===== src/rtl/uart_pkg.sv =====
// Shared UART types and helpers: parity modes, receiver states, status flags
// and the baud-divisor calculation used by uart_baud_tick.
package uart_pkg;

    typedef enum logic [1:0] {
        PAR_NONE = 2'd0,
        PAR_EVEN = 2'd1,
        PAR_ODD  = 2'd2
    } parity_mode_e;

    typedef enum logic [2:0] {
        RX_RESYNC    = 3'd0,
        RX_IDLE      = 3'd1,
        RX_START     = 3'd2,
        RX_DATA      = 3'd3,
        RX_PARITY    = 3'd4,
        RX_STOP      = 3'd5,
        RX_WAIT_IDLE = 3'd6
    } rx_state_e;

    typedef struct packed {
        logic brk;
        logic ovr;
        logic par;
        logic frm;
    } rx_status_t;

    // Rounded clk/(baud*os), never below 1 so the tick counter stays legal.
    function automatic int calc_divisor(input int clk, input int baud, input int os);
        longint den;
        longint quo;
        den = longint'(baud) * longint'(os);
        quo = (longint'(clk) + den / 2) / den;
        if (quo < 64'sd1) quo = 64'sd1;
        return int'(quo);
    endfunction

endpackage


===== src/rtl/uart_baud_tick.sv =====
// Oversampling tick generator shared by uart_rx_param and uart_tx: one-clock
// tick every DIVISOR clocks, re-phased to zero by restart.
module uart_baud_tick #(
    parameter int DIVISOR = 27
) (
    input  logic clk,
    input  logic rst,
    input  logic restart,
    output logic tick
);

    localparam int CW = (DIVISOR > 1) ? $clog2(DIVISOR) : 1;
    localparam logic [CW-1:0] LAST = CW'(DIVISOR - 1);

    logic [CW-1:0] cnt_q;
    logic [CW-1:0] cnt_d;

    always_comb begin
        cnt_d = cnt_q + 1'b1;
        if (restart || (cnt_q == LAST)) cnt_d = '0;
    end

    assign tick = (cnt_q == LAST) && !restart;

    always_ff @(posedge clk or posedge rst) begin
        if (rst) cnt_q <= '0;
        else     cnt_q <= cnt_d;
    end

endmodule


===== src/rtl/uart_rx_param.sv =====
// Parametrised oversampling UART receiver with valid/ready output and overrun flag.
// Define UART_RX_PARAM_FIFO_EN to buffer words in a FIFO_DEPTH FIFO instead of one register.
module uart_rx_param
    import uart_pkg::*;
#(
    parameter int CLK_FREQ    = 50_000_000,
    parameter int BAUD_RATE   = 115200,
    parameter int OVERSAMPLE  = 16,
    parameter int DATA_BITS   = 8,
    parameter int PARITY_MODE = 0,
    parameter int STOP_BITS   = 1,
    parameter int FIFO_DEPTH  = 8
) (
    input  logic                 clk,
    input  logic                 rst,
    input  logic                 rx_serial,
    output logic [DATA_BITS-1:0] rx_data,
    output logic                 rx_valid,
    input  logic                 rx_ready,
    output logic [3:0]           rx_status,
    output logic                 rx_error
);

    localparam int DIVISOR = calc_divisor(CLK_FREQ, BAUD_RATE, OVERSAMPLE);
    localparam int OSW     = $clog2(OVERSAMPLE);
    localparam int BCW     = $clog2(DATA_BITS);

    localparam logic [OSW-1:0] T_S0  = OSW'(OVERSAMPLE / 2 - 1);
    localparam logic [OSW-1:0] T_S1  = OSW'(OVERSAMPLE / 2);
    localparam logic [OSW-1:0] T_S2  = OSW'(OVERSAMPLE / 2 + 1);
    localparam logic [OSW-1:0] T_END = OSW'(OVERSAMPLE - 1);
    localparam logic [BCW-1:0] LAST_BIT = BCW'(DATA_BITS - 1);

    localparam parity_mode_e PMODE = parity_mode_e'(PARITY_MODE[1:0]);
    localparam logic HAS_PARITY = (PMODE != PAR_NONE);
    localparam logic ODD_PAR    = (PMODE == PAR_ODD);
    localparam logic ONE_STOP   = (STOP_BITS == 1);

    if (!((OVERSAMPLE == 8) || (OVERSAMPLE == 16)) || (DATA_BITS < 5) || (DATA_BITS > 9) ||
        (PARITY_MODE < 0) || (PARITY_MODE > 2) || !((STOP_BITS == 1) || (STOP_BITS == 2)) ||
        (FIFO_DEPTH < 2) || ((FIFO_DEPTH & (FIFO_DEPTH - 1)) != 0)) begin : g_param_check
        $error("uart_rx_param: illegal parameter combination");
    end

    logic [1:0] sync_q;
    logic       rxs;
    logic       rxs_prev_q;

    always_ff @(posedge clk or posedge rst) begin
        if (rst) begin
            sync_q     <= 2'b11;
            rxs_prev_q <= 1'b1;
        end else begin
            sync_q     <= {sync_q[0], rx_serial};
            rxs_prev_q <= rxs;
        end
    end

    assign rxs = sync_q[1];

    logic restart;
    logic tick;

    uart_baud_tick #(
        .DIVISOR (DIVISOR)
    ) u_tick (
        .clk     (clk),
        .rst     (rst),
        .restart (restart),
        .tick    (tick)
    );

    rx_state_e            state_q,   state_d;
    logic [OSW-1:0]       os_cnt_q,  os_cnt_d;
    logic [1:0]           samp_q,    samp_d;
    logic                 bit_q,     bit_d;
    logic [BCW-1:0]       bit_cnt_q, bit_cnt_d;
    logic                 stop_cnt_q, stop_cnt_d;
    logic [DATA_BITS-1:0] shift_q,   shift_d;
    logic                 zero_q,    zero_d;
    logic                 par_err_q, par_err_d;
    logic                 frm_q,     frm_d;
    logic                 brk_q,     brk_d;

    logic       vote;
    logic       stop_last;
    logic       push;
    logic       push_brk;
    logic       push_frm;
    logic       ovr_q, ovr_d;
    rx_status_t push_stat;

    assign vote      = (samp_q[0] & samp_q[1]) | (samp_q[0] & rxs) | (samp_q[1] & rxs);
    assign stop_last = ONE_STOP | stop_cnt_q;

    // Samples land at mid-bit; most bits advance at the last tick, but the
    // start bit may abort and the final stop bit finishes at its mid-point.
    always_comb begin
        state_d    = state_q;
        os_cnt_d   = os_cnt_q;
        samp_d     = samp_q;
        bit_d      = bit_q;
        bit_cnt_d  = bit_cnt_q;
        stop_cnt_d = stop_cnt_q;
        shift_d    = shift_q;
        zero_d     = zero_q;
        par_err_d  = par_err_q;
        frm_d      = frm_q;
        brk_d      = brk_q;
        restart    = 1'b0;
        push       = 1'b0;
        push_brk   = brk_q;
        push_frm   = frm_q;

        unique case (state_q)
            RX_RESYNC: begin
                if (!rxs) begin
                    os_cnt_d = '0;
                end else if (tick) begin
                    os_cnt_d = os_cnt_q + 1'b1;
                    if (os_cnt_q == T_END) state_d = RX_IDLE;
                end
            end
            RX_IDLE: begin
                if (rxs_prev_q && !rxs) begin
                    restart    = 1'b1;
                    os_cnt_d   = '0;
                    bit_cnt_d  = '0;
                    stop_cnt_d = 1'b0;
                    zero_d     = 1'b1;
                    par_err_d  = 1'b0;
                    frm_d      = 1'b0;
                    brk_d      = 1'b0;
                    state_d    = RX_START;
                end
            end
            RX_WAIT_IDLE: begin
                if (rxs) state_d = RX_IDLE;
            end
            default: begin
                if (tick) begin
                    os_cnt_d = os_cnt_q + 1'b1;
                    if (os_cnt_q == T_S0) samp_d[0] = rxs;
                    if (os_cnt_q == T_S1) samp_d[1] = rxs;
                    if (os_cnt_q == T_S2) bit_d = vote;
                    case (state_q)
                        RX_START: begin
                            if ((os_cnt_q == T_S2) && vote) state_d = RX_IDLE;
                            else if (os_cnt_q == T_END)     state_d = RX_DATA;
                        end
                        RX_DATA: begin
                            if (os_cnt_q == T_END) begin
                                shift_d = {bit_q, shift_q[DATA_BITS-1:1]};
                                zero_d  = zero_q & ~bit_q;
                                if (bit_cnt_q == LAST_BIT)
                                    state_d = HAS_PARITY ? RX_PARITY : RX_STOP;
                                else
                                    bit_cnt_d = bit_cnt_q + 1'b1;
                            end
                        end
                        RX_PARITY: begin
                            if (os_cnt_q == T_END) begin
                                par_err_d = bit_q ^ (^shift_q) ^ ODD_PAR;
                                zero_d    = zero_q & ~bit_q;
                                state_d   = RX_STOP;
                            end
                        end
                        RX_STOP: begin
                            if (stop_last) begin
                                if (os_cnt_q == T_S2) begin
                                    push     = 1'b1;
                                    push_brk = stop_cnt_q ? brk_q : (zero_q & ~vote);
                                    push_frm = frm_q | ~vote | push_brk;
                                    state_d  = push_frm ? RX_WAIT_IDLE : RX_IDLE;
                                end
                            end else if (os_cnt_q == T_END) begin
                                brk_d      = zero_q & ~bit_q;
                                frm_d      = frm_q | ~bit_q;
                                stop_cnt_d = 1'b1;
                            end
                        end
                        default: state_d = RX_RESYNC;
                    endcase
                end
            end
        endcase
    end

    always_ff @(posedge clk or posedge rst) begin
        if (rst) begin
            state_q    <= RX_RESYNC;
            os_cnt_q   <= '0;
            samp_q     <= 2'b11;
            bit_q      <= 1'b1;
            bit_cnt_q  <= '0;
            stop_cnt_q <= 1'b0;
            shift_q    <= '0;
            zero_q     <= 1'b0;
            par_err_q  <= 1'b0;
            frm_q      <= 1'b0;
            brk_q      <= 1'b0;
        end else begin
            state_q    <= state_d;
            os_cnt_q   <= os_cnt_d;
            samp_q     <= samp_d;
            bit_q      <= bit_d;
            bit_cnt_q  <= bit_cnt_d;
            stop_cnt_q <= stop_cnt_d;
            shift_q    <= shift_d;
            zero_q     <= zero_d;
            par_err_q  <= par_err_d;
            frm_q      <= frm_d;
            brk_q      <= brk_d;
        end
    end

    assign push_stat = '{brk: push_brk, ovr: ovr_q, par: par_err_q, frm: push_frm};

    logic full;
    logic pop;
    logic accept;

    assign pop    = rx_valid & rx_ready;
    assign accept = push & (~full | pop);

`ifdef UART_RX_PARAM_FIFO_EN
    localparam int AW = $clog2(FIFO_DEPTH);

    logic [DATA_BITS-1:0] mem_data_q [FIFO_DEPTH];
    rx_status_t           mem_stat_q [FIFO_DEPTH];
    logic [AW-1:0]        wr_ptr_q, wr_ptr_d;
    logic [AW-1:0]        rd_ptr_q, rd_ptr_d;
    logic [AW:0]          count_q,  count_d;

    assign full      = (count_q == (AW+1)'(FIFO_DEPTH));
    assign rx_valid  = (count_q != '0);
    assign rx_data   = mem_data_q[rd_ptr_q];
    assign rx_status = mem_stat_q[rd_ptr_q];

    always_comb begin
        wr_ptr_d = accept ? wr_ptr_q + 1'b1 : wr_ptr_q;
        rd_ptr_d = pop ? rd_ptr_q + 1'b1 : rd_ptr_q;
        count_d  = count_q;
        if (accept && !pop)      count_d = count_q + 1'b1;
        else if (!accept && pop) count_d = count_q - 1'b1;
    end

    always_ff @(posedge clk or posedge rst) begin
        if (rst) begin
            wr_ptr_q <= '0;
            rd_ptr_q <= '0;
            count_q  <= '0;
            for (int i = 0; i < FIFO_DEPTH; i++) begin
                mem_data_q[i] <= '0;
                mem_stat_q[i] <= '0;
            end
        end else begin
            wr_ptr_q <= wr_ptr_d;
            rd_ptr_q <= rd_ptr_d;
            count_q  <= count_d;
            if (accept) begin
                mem_data_q[wr_ptr_q] <= shift_q;
                mem_stat_q[wr_ptr_q] <= push_stat;
            end
        end
    end
`else
    logic [DATA_BITS-1:0] hold_data_q,  hold_data_d;
    rx_status_t           hold_stat_q,  hold_stat_d;
    logic                 hold_valid_q, hold_valid_d;

    assign full      = hold_valid_q;
    assign rx_valid  = hold_valid_q;
    assign rx_data   = hold_data_q;
    assign rx_status = hold_stat_q;

    always_comb begin
        hold_data_d  = hold_data_q;
        hold_stat_d  = hold_stat_q;
        hold_valid_d = hold_valid_q;
        if (accept) begin
            hold_data_d  = shift_q;
            hold_stat_d  = push_stat;
            hold_valid_d = 1'b1;
        end else if (pop) begin
            hold_valid_d = 1'b0;
        end
    end

    always_ff @(posedge clk or posedge rst) begin
        if (rst) begin
            hold_data_q  <= '0;
            hold_stat_q  <= '0;
            hold_valid_q <= 1'b0;
        end else begin
            hold_data_q  <= hold_data_d;
            hold_stat_q  <= hold_stat_d;
            hold_valid_q <= hold_valid_d;
        end
    end
`endif

    // A dropped word leaves ovr set until some later word carries it out.
    always_comb begin
        ovr_d = ovr_q;
        if (push) ovr_d = ~accept;
    end

    always_ff @(posedge clk or posedge rst) begin
        if (rst) ovr_q <= 1'b0;
        else     ovr_q <= ovr_d;
    end

    assign rx_error = rx_valid & (|rx_status);

endmodule

===== config.mk =====
export PLATFORM = asap7
export DESIGN_NAME = uart_rx_param
export DESIGN_NICKNAME = d
export VERILOG_FILES = /design/src/rtl/uart_pkg.sv /design/src/rtl/uart_baud_tick.sv /design/src/rtl/uart_rx_param.sv
export SDC_FILE = /design/constraint.sdc
export NUM_CORES = 1
export LEC_CHECK = 0
export ABC_AREA = 0
export BUFFER_PORTS_ARGS = -buffer_cell BUFx4_ASAP7_75t_R
export CORE_AREA = 1 1 8.8 9
export CORNER = BC
export DETAILED_ROUTE_END_ITERATION = 8
export DIE_AREA = 0 0 9.8 10
export GPL_TIMING_DRIVEN = 0
export PLACE_DENSITY = 0.81
export REMOVE_ABC_BUFFERS = 1
export SLEW_MARGIN = 10
export SYNTH_ARGS = -nofsm -noshare
export SYNTH_HDL_FRONTEND = slang
export SYNTH_SLANG_ARGS = --single-unit

===== constraint.sdc =====
# times in ps, capacitances in fF
create_clock -name clk -period 530 [get_ports clk]
set_input_delay 79.5 -clock clk [delete_from_list [all_inputs] [get_ports clk]]
set_output_delay 79.5 -clock clk [all_outputs]
set_load 5 [all_outputs]

Word level (Yosys, flattened, before mapping)
Cells that the tools add are included.
{ "totals": {"reg_bits": 46, "input_bits": 4, "out_inout_bits": 14} }
{ "op_classes": {"add_sub_neg": 3, "eq_ne": 23, "muxes": 54, "bitwise_logic": 21, "n_reduce_logical": 29} }
{ "ops": {"columns": ["op", "count"], "rows": [
  ["$mux W3", 18],
  ["$mux W1", 26],
  ["$eq A3 B3 Y1 const B", 4],
  ["$eq A4 B4 Y1 const B", 3],
  ["$mux W4", 3],
  ["$pmux W3 S4", 1],
  ["$pmux W4 S3", 1],
  ["$reduce_bool A2 Y1", 6],
  ["$reduce_and A11 Y1", 1],
  ["$ne A2 B2 Y1 const B", 5],
  ["$ne A5 B5 Y1 const B", 2],
  ["$reduce_and A5 Y1", 2],
  ["$pmux W3 S3", 1],
  ["$reduce_and A3 Y1", 3],
  ["$and A1 B1 Y1", 8],
  ["$ne A4 B4 Y1 const B", 2],
  ["$reduce_xor A8 Y1", 1],
  ["$not A1 Y1", 7],
  ["$eq A3 B2 Y1 const B", 2],
  ["$pmux W3 S2", 1],
  ["$reduce_and A6 Y1", 1],
  ["$add A5 B1 Y5 const B", 1],
  ["$eq A5 B5 Y1 const B", 1],
  ["$mux W5", 1],
  ["other kinds (19)", 29]
]} }

Depth between registers and ports, before layout
Gate-level depths: netlist (run 1).
{ "depth": {"ltp_word": 12, "depth_mapped": 8} }

By module
From an unflattened synthesis (run 1), not the netlist that was laid out.
{ "hier_totals": {"cells_unflattened": 269, "hier_area_um2": 39.410} }
{ "by_module_without_submodules": {"columns": ["module", "n_inst", "cells_each", "area_each_um2"], "rows": [
  ["uart_rx_param", 1, 235, 35.065],
  ["uart_baud_tick", 1, 34, 4.345]
]} }

Least setup slack after synthesis (run 1)
OpenSTA, ideal clock, no wires.
{ "synth_timing": {"kind": "reg-to-reg", "from": "register os_cnt_q[0]", "to": "register bit_cnt_q[1]", "arrival_time_ps": 233.9, "required_ps": 524.7, "slack_ps": 290.8, "stages_incl_launch_ff": 8, "path_buffers": 1, "cell_sequence": "DFFASRHQNx1 OR4x1 OR5x1 BUFx3 OR5x2 AND2x4 AO21x1 OA21x2"} }
{ "synth_via": {"elab_chain_len": 3} }
{ "synth_rtl": {"columns": ["element", "line_no", "text"], "rows": [
  ["start: declaration", "uart_rx_param.sv:74", "logic [OSW-1:0] os_cnt_q, os_cnt_d;"],
  ["start signal: assignment", "uart_rx_param.sv:204", "os_cnt_q <= os_cnt_d;"],
  ["$eq A4 B4 Y1", null, null],
  ["$reduce_bool A2 Y1 (no source line)", null, null],
  ["$reduce_and A6 Y1 (no source line)", null, null],
  ["end signal: assignment", "uart_rx_param.sv:207", "bit_cnt_q <= bit_cnt_d;"],
  ["end: declaration", "uart_rx_param.sv:77", "logic [BCW-1:0] bit_cnt_q, bit_cnt_d;"]
]} }
No other way between the ends.
A chain may end at the register's enable or synchronous reset.

Worst setup path in the final report (run 1)
{ "layout_timing": {"from": "register os_cnt_q[0]", "to": "register bit_cnt_q[2]"} }
The elaborated chain is that of the path after synthesis.

==> results of run 1 <==
layout make-up:
cell class                      count  area [um^2]  share of cell area
Inverter                           28         1.24              0.0301
Tie cell                           45         1.97              0.0478
Tap cell                           58         1.69              0.0411
Timing Repair Buffer               17         1.74              0.0421
Clock inverter                      2        0.175             0.00425
Sequential cell                    45         17.1               0.414
Clock buffer                        6        0.437              0.0106
Multi-Input combinational cell    160         16.9               0.410
synth_stat cells (all sizes together):
library cell  instances  area share
DFFASRHQN            45        0.48
AND2                 28       0.070
INV                  28       0.034
AOI21                21       0.068
OR3                  15       0.037
NAND2                12       0.029
OA21                  9       0.026
OAI21                 9       0.029
BUF                   8       0.017
NOR2                  8       0.020
OR2                   8       0.020
XNOR2                 8       0.036
AND3                  7       0.017
AO21                  7       0.017
OR4                   5       0.014
XOR2                  5       0.022
OA211                 4       0.013
AND4                  3      0.0085
OR5                   3       0.010
NAND3                 2      0.0090
AO221                 1      0.0041
AO32                  1      0.0033
AOI221                1      0.0057
AOI22                 1      0.0041
MAJ                   1      0.0037
NOR3                  1      0.0045
TIEHI                 1      0.0012
power breakdown:
group          internal (uW)  total (uW)  switching [uW]
clock network           17.9        61.3            43.4
registers               85.4        85.8           0.460
logic                   1.57        8.29            6.70
total                    105         155            50.6
path summary, 6_finish.rpt:
check,start,endpoint,slack (ps)
min reg2reg,sync_q[0]$_DFF_PP1_,sync_q[1]$_DFF_PP1_,32
min,sync_q[0]$_DFF_PP1_,sync_q[1]$_DFF_PP1_,32
min in group asynchronous,rst,shift_q[4]$_DFFE_PP0P_,74
max in group asynchronous,rst,rxs_prev_q$_DFF_PP1_,396
max reg2reg,os_cnt_q[0]$_DFFE_PP0P_,bit_cnt_q[2]$_DFFE_PP0P_,271
max,os_cnt_q[0]$_DFFE_PP0P_,bit_cnt_q[2]$_DFFE_PP0P_,271
metrics by stage:
step                total power, uW  hold slack [ps]
floorplan                      95.1             30.8
global placement               96.9             31.0
detailed placement             97.0             31.3
CTS                             156             31.8
global route                    160             32.4
finish                          155             31.8
critical path, delay by kind of cell (launching register included):
kind | cells | cell delay [ps]
AOI/OAI and AO/OA | 2 | 32
and+or+nand+nor | 4 | 161
DFF | 1 | 62
registers in the layout (all words and copies together) (netlist names), 2 cells and up:
signal,count
rx_data,8
shift_q,8
u_tick.cnt_q,5
os_cnt_q,4
rx_status,4
bit_cnt_q,3
state_q,3
samp_q,2
sync_q,2
routing by layer:
| metal | GRT usage | vias up | wire length (um) |
|---|---|---|---|
| M5 | 0.0179 | 0 | 11 |
| M1 | - | 879 | - |
| M6 | 0 | 0 | 0 |
| M3 | 0.163 | 87 | 293 |
| M7 | 0 | - | 0 |
| M4 | 0.0197 | 17 | 30 |
| M2 | 0.168 | 1310 | 222 |
cell families (layout without fill, tap and decap cells):
group / after synthesis / after routing / share of synthesized area
buf+inv: 36 / 53 / 0.0513
flops: 45 / 45 / 0.476
simple gates: 92 / 92 / 0.239
xor+xnor: 13 / 13 / 0.0582
fa+ha+maj: 1 / 1 / 0.00366
compound gates: 54 / 54 / 0.171
other cells: 1 / 45 / 0.00122
==> metrics, run 1 <==
global-route wire length before repair 976 um; Worst setup EP type flip-flop; die height 10 um; overall fraction of global-route tracks in use 0.0761; via count of the first global-routing pass 2,177; highest net fanout along the worst path 7; number of antenna-violating nets in the routed design 0; period utilization 0.488; path type of the worst setup path reg2reg; die area 98.0 um^2; Startpoint Class flip-flop; worst hold stages 1; sequential area share after synthesis 0.476; final-layout setup total negative slack 0 ps; Filler Cell Count 328; cell depth of the worst flop-to-flop path 6; iteration count of the initial detailed-routing pass 2; Yosys warnings 1; sum of routed wire length over all layers 559 um; clock-pin slew on the worst setup and hold paths 30 ps; estimated wirelength of the detail-placed design 416 um; delay contributed by the slowest stage of the critical path 62 ps; peak supply drop 1.39 mV; Data required, critical path 569 ps; via density per instance 6.35; post-route non-filler standard cell count 361; Mapped Cells 242; count of port buffers added during placement 17; GRT Residual Overflow 0; RSZ-0062 raised after global routing false; total placed cells including tap cells 353; worst slack, placed 276 ps; cell leakage power 0.0230 uW; result of the run complete, no violations; # setup viols final 0; postcts setup bufs 0; cell area after placement 40.6 um^2; core region area 60.5 um^2; CTS Buffer Depth 2; Arr. time, crit path 298 ps; starting utilization of the core area 0.592; post-detailed-route DRC marker count 0; pin count of the biggest net entering global routing 46; Post-Route Skew 4.79 ps; vias post-DR 2,293; IO Count 18; final critical delay including setup and external delays 259 ps; count of hold buffers inserted by post-cts repair 0; Skew-Pair Late Insertion Delay 42 ps; pin slew with the least headroom to its limit 151 ps; commonest cells after routing, fill and taps aside DFFASRHQNx1_ASAP7_75t_R, TIEHIx1_ASAP7_75t_R, INVx1_ASAP7_75t_R, AND2x2_ASAP7_75t_R, AOI21x1_ASAP7_75t_R; FP Rows 29; path category of the worst min-delay check reg2reg; net count of the finished layout 306; Area Growth Syn to Fin 15.0%; number of maximum-capacitance constraint violations 0; Rel. slew slack 0.530; Design Area, Final 41.2 um^2; Max Fclk 3.86 GHz; crit path max-delay cell type DFFASRHQNx1_ASAP7_75t_R; H-tree levels 2; starting DRC count in detailed routing 73; Resize count post-CTS 0; Finished Core Util 0.681; CTS buffer count 5; number of max-slew violations in the final report 0; CTS tree built; number of distinct standard cells referenced by the synthesized netlist 31; Hold Fails Final Rpt 0; ratio of cells with drive above 1 in the final layout 0.300; Final Wtd Congestion 0.517; Die W 9.80 um; power per cell area 3770 nW/um^2; Final Worst Setup Slack 271 ps; Mean Syn Cell Area 0.148 um^2; Sink Count 45; Avg WL per Cell 1.55 um; buffer type at the clock tree root BUFx2_ASAP7_75t_R; worst path cell trace OR4x1 > OR5x1 > OR5x2 > AND2x4 > AO21x1 > OA21x2; cell area after synthesis 35.8 um^2; count of inserted antenna diode cells 0; count of state elements after synthesis 45
(Power assumes the default switching activity.)
==> run 2: changes to the inputs <==
CORE_AREA = 1 1 8.9 9.1   (was 1 1 8.8 9)
DIE_AREA = 0 0 9.9 10.1   (was 0 0 9.8 10)
PLACE_DENSITY = 0.79   (was 0.81)
clock period = 250 ps   (was 530 ps; I/O delays follow)
==> run 2 against run 1 <==
  * Critical path depth is the same
  * Register-to-register slack lost 270 ps
  * Routed wire length up 2.0%
  * Critical endpoint unchanged
==> metrics, run 2 (synthesis gave the netlist of run 1 again) <==
source of the critical timing path os_cnt_q[3]$_DFFE_PP0P_; path type of the worst setup path reg2reg; global-route wire length before repair 955 um (-2.2%); total stage count of the critical path 6 (unchanged); final critical delay including setup and external delays 246 ps (-12.8 ps); CTS buffer count 5 (unchanged); via count of the first global-routing pass 2,152 (-1.1%); # setup viols final 0 (unchanged); iteration count of the initial detailed-routing pass 2 (unchanged); Filler Cell Count 336 (+2.4%); clock network power share 0.459 (+0.065); starting DRC count in detailed routing 31 (-58%); die height 10.1 um (+1.0%); path category of the worst min-delay check in2reg; logic gate share of total power 0.057 (+0.004); H-tree levels 2 (unchanged); crit path max-delay cell type DFFASRHQNx1_ASAP7_75t_R; Rel. slew slack 0.743 (+0.213); core region area 61.3 um^2 (+1.4%); CTS tree built; Post-Route Skew 4.09 ps (-0.698 ps); worst-case register-to-register setup slack 4 ps (-267 ps); sum of routed wire length over all layers 570 um (+2.0%); result of the run complete, no violations; Arr. time, crit path 284 ps (-14 ps); Final Wtd Congestion 0.537 (+3.9%); overall fraction of global-route tracks in use 0.0741 (-0.00200); die area 100 um^2 (+2.0%); period utilization 0.984 (+0.496); pin slew with the least headroom to its limit 82.3 ps (-68.2 ps); starting utilization of the core area 0.584 (-0.00818); worst path cell trace OR4x1 > OR5x2 > OR5x2 > AND2x4 > AO21x1 > OA21x2; count of port buffers added during placement 17 (unchanged); commonest cells after routing, fill and taps aside DFFASRHQNx1_ASAP7_75t_R, TIEHIx1_ASAP7_75t_R, INVx1_ASAP7_75t_R; net count of the finished layout 315 (+2.9%); family with the most delay on the worst path simple AND/OR/NAND/NOR gates; via density per instance 6.27 (-1.3%); Avg WL per Cell 1.54 um (-0.51%); switching share of power 0.271 (-0.0548); vias post-DR 2,319 (+1.1%); cell leakage power 0.0249 uW (+8.2%); Skew-Pair Late Insertion Delay 41 ps (about the same); Startpoint Class flip-flop; power spent charging and discharging nets 101 uW (+100%); highest net fanout along the worst path 6 (-1); Area Growth Syn to Fin 18.9%; design internal power 274 uW (+160%); Hold Fails Final Rpt 0 (unchanged); CTS Buffer Depth 2 (unchanged); FP Rows 29 (unchanged); Die W 9.90 um (+1.0%); peak supply drop 2.81 mV (+100%); worst path buffer plus inverter count 0 (unchanged); pin count of the biggest net entering global routing 21 (-54%); count of inserted antenna diode cells 0 (unchanged); power per cell area 8810 nW/um^2 (+130%); share of total power in sequential cells 0.484 (-0.068); Finished Core Util 0.695 (+0.0134); IO Count 18 (unchanged); Max Fclk 4.06 GHz (+5.2%); ratio of cells with drive above 1 in the final layout 0.324 (+0.0234); worst setup path end bit_cnt_q[2]$_DFFE_PP0P_; Crit path top cell by count OR5x2_ASAP7_75t_R; total placed cells including tap cells 355 (+0.57%); Worst setup EP type flip-flop; Sink Count 45 (unchanged); post-detailed-route DRC marker count 0 (unchanged); number of max-slew violations in the final report 0 (unchanged); GRT Residual Overflow 0 (unchanged); Critical R2R Launch os_cnt_q[3]$_DFFE_PP0P_; number of antenna-violating nets in the routed design 0 (unchanged); estimated wirelength of the detail-placed design 419 um (+0.87%); clock-pin slew on the worst setup and hold paths 28 ps (-2 ps); cell depth of the worst flop-to-flop path 6 (unchanged); buffer type at the clock tree root BUFx2_ASAP7_75t_R; reg-to-reg critical path endpoint bit_cnt_q[2]$_DFFE_PP0P_; post-route non-filler standard cell count 370 (+2.5%); delay contributed by the slowest stage of the critical path 53 ps (-10 ps); RSZ-0062 raised after global routing false; Data required, critical path 288 ps (-281 ps); number of maximum-capacitance constraint violations 0 (unchanged)
==> run 2: cell count changes in the layout (fill, tap and decap cells not counted) <==
| cell | change |
|---|---|
| OR5x2_ASAP7_75t_R | +1 |
| BUFx12f_ASAP7_75t_R | +1 |
| BUFx12_ASAP7_75t_R | +3 |
| INVx4_ASAP7_75t_R | -2 |
| OR3x1_ASAP7_75t_R | -1 |
| OR5x1_ASAP7_75t_R | -1 |
| OR3x2_ASAP7_75t_R | +1 |
| INVx1_ASAP7_75t_R | +1 |
| INVx2_ASAP7_75t_R | -1 |
| BUFx2_ASAP7_75t_R | +1 |
| BUFx3_ASAP7_75t_R | +6 |
==> run 2: cell type report <==
| class | instances | area, um^2 | area share |
|---|---|---|---|
| Inverter | 28 | 1.22 | 0.0288 |
| Sequential cell | 45 | 17.1 | 0.401 |
| Timing Repair Buffer | 26 | 2.83 | 0.0664 |
| Tie cell | 45 | 1.97 | 0.0462 |
| Multi-Input combinational cell | 160 | 16.9 | 0.397 |
| Tap cell | 58 | 1.69 | 0.0397 |
| Clock buffer | 8 | 0.904 | 0.0212 |
==> run 2: repair_timing <==
action,4_1_cts,5_1_grt
endpoints found under the hold margin,1,0
setup endpoints to repair,5,14
hold buffers,1,0
resized for setup,1,1
setup buffers,5,1
==> run 2: worst min-delay path by stage <==
stage	from	to	slack, ps	cells after the start
detailed placement	sync_q[0]$_DFF_PP1_	sync_q[1]$_DFF_PP1_	31	1
floorplan	rx_serial	sync_q[0]$_DFF_PP1_	28	0
CTS	rx_serial	sync_q[0]$_DFF_PP1_	9	2
global route	rx_serial	sync_q[0]$_DFF_PP1_	7	2
finish	rx_serial	sync_q[0]$_DFF_PP1_	10	2
global placement	sync_q[0]$_DFF_PP1_	sync_q[1]$_DFF_PP1_	31	1
==> run 2: metal layers <==
layer	track usage	vias to the layer above	wire length (um)
M6	0	0	0
M5	0.0181	0	11
M7	0	-	0
M4	0.0195	13	34
M3	0.156	88	290
M1	-	897	-
M2	0.168	1321	233
==> run 2: stage by stage <==
step | total power [uW] | TNS (ps) | hold WS [ps] | setup slack (ps) | area (um^2)
floorplan | 202 | 0 | 27.5 | 8.26 | 37.1
global placement | 206 | -6.56 | 30.9 | -3.36 | 40.6
detailed placement | 208 | -10.7 | 31.3 | -4.46 | 41.1
CTS | 377 | 0 | 9.19 | 1.71 | 42.5
global route | 387 | 0 | 7.29 | 1.15 | 42.6
finish | 375 | 0 | 9.65 | 3.94 | 42.6
==> run 2: power by group through the flow <==
stage / combinational, uW / clock [uW] / sequential (uW)
after floorplan: 13.6 / 0 / 188
after global placement: 17.2 / 0 / 188
after global routing: 22.6 / 182 / 182
final: 21.2 / 172 / 182
after CTS: 21.0 / 175 / 182
after detailed placement: 20.7 / 0 / 188
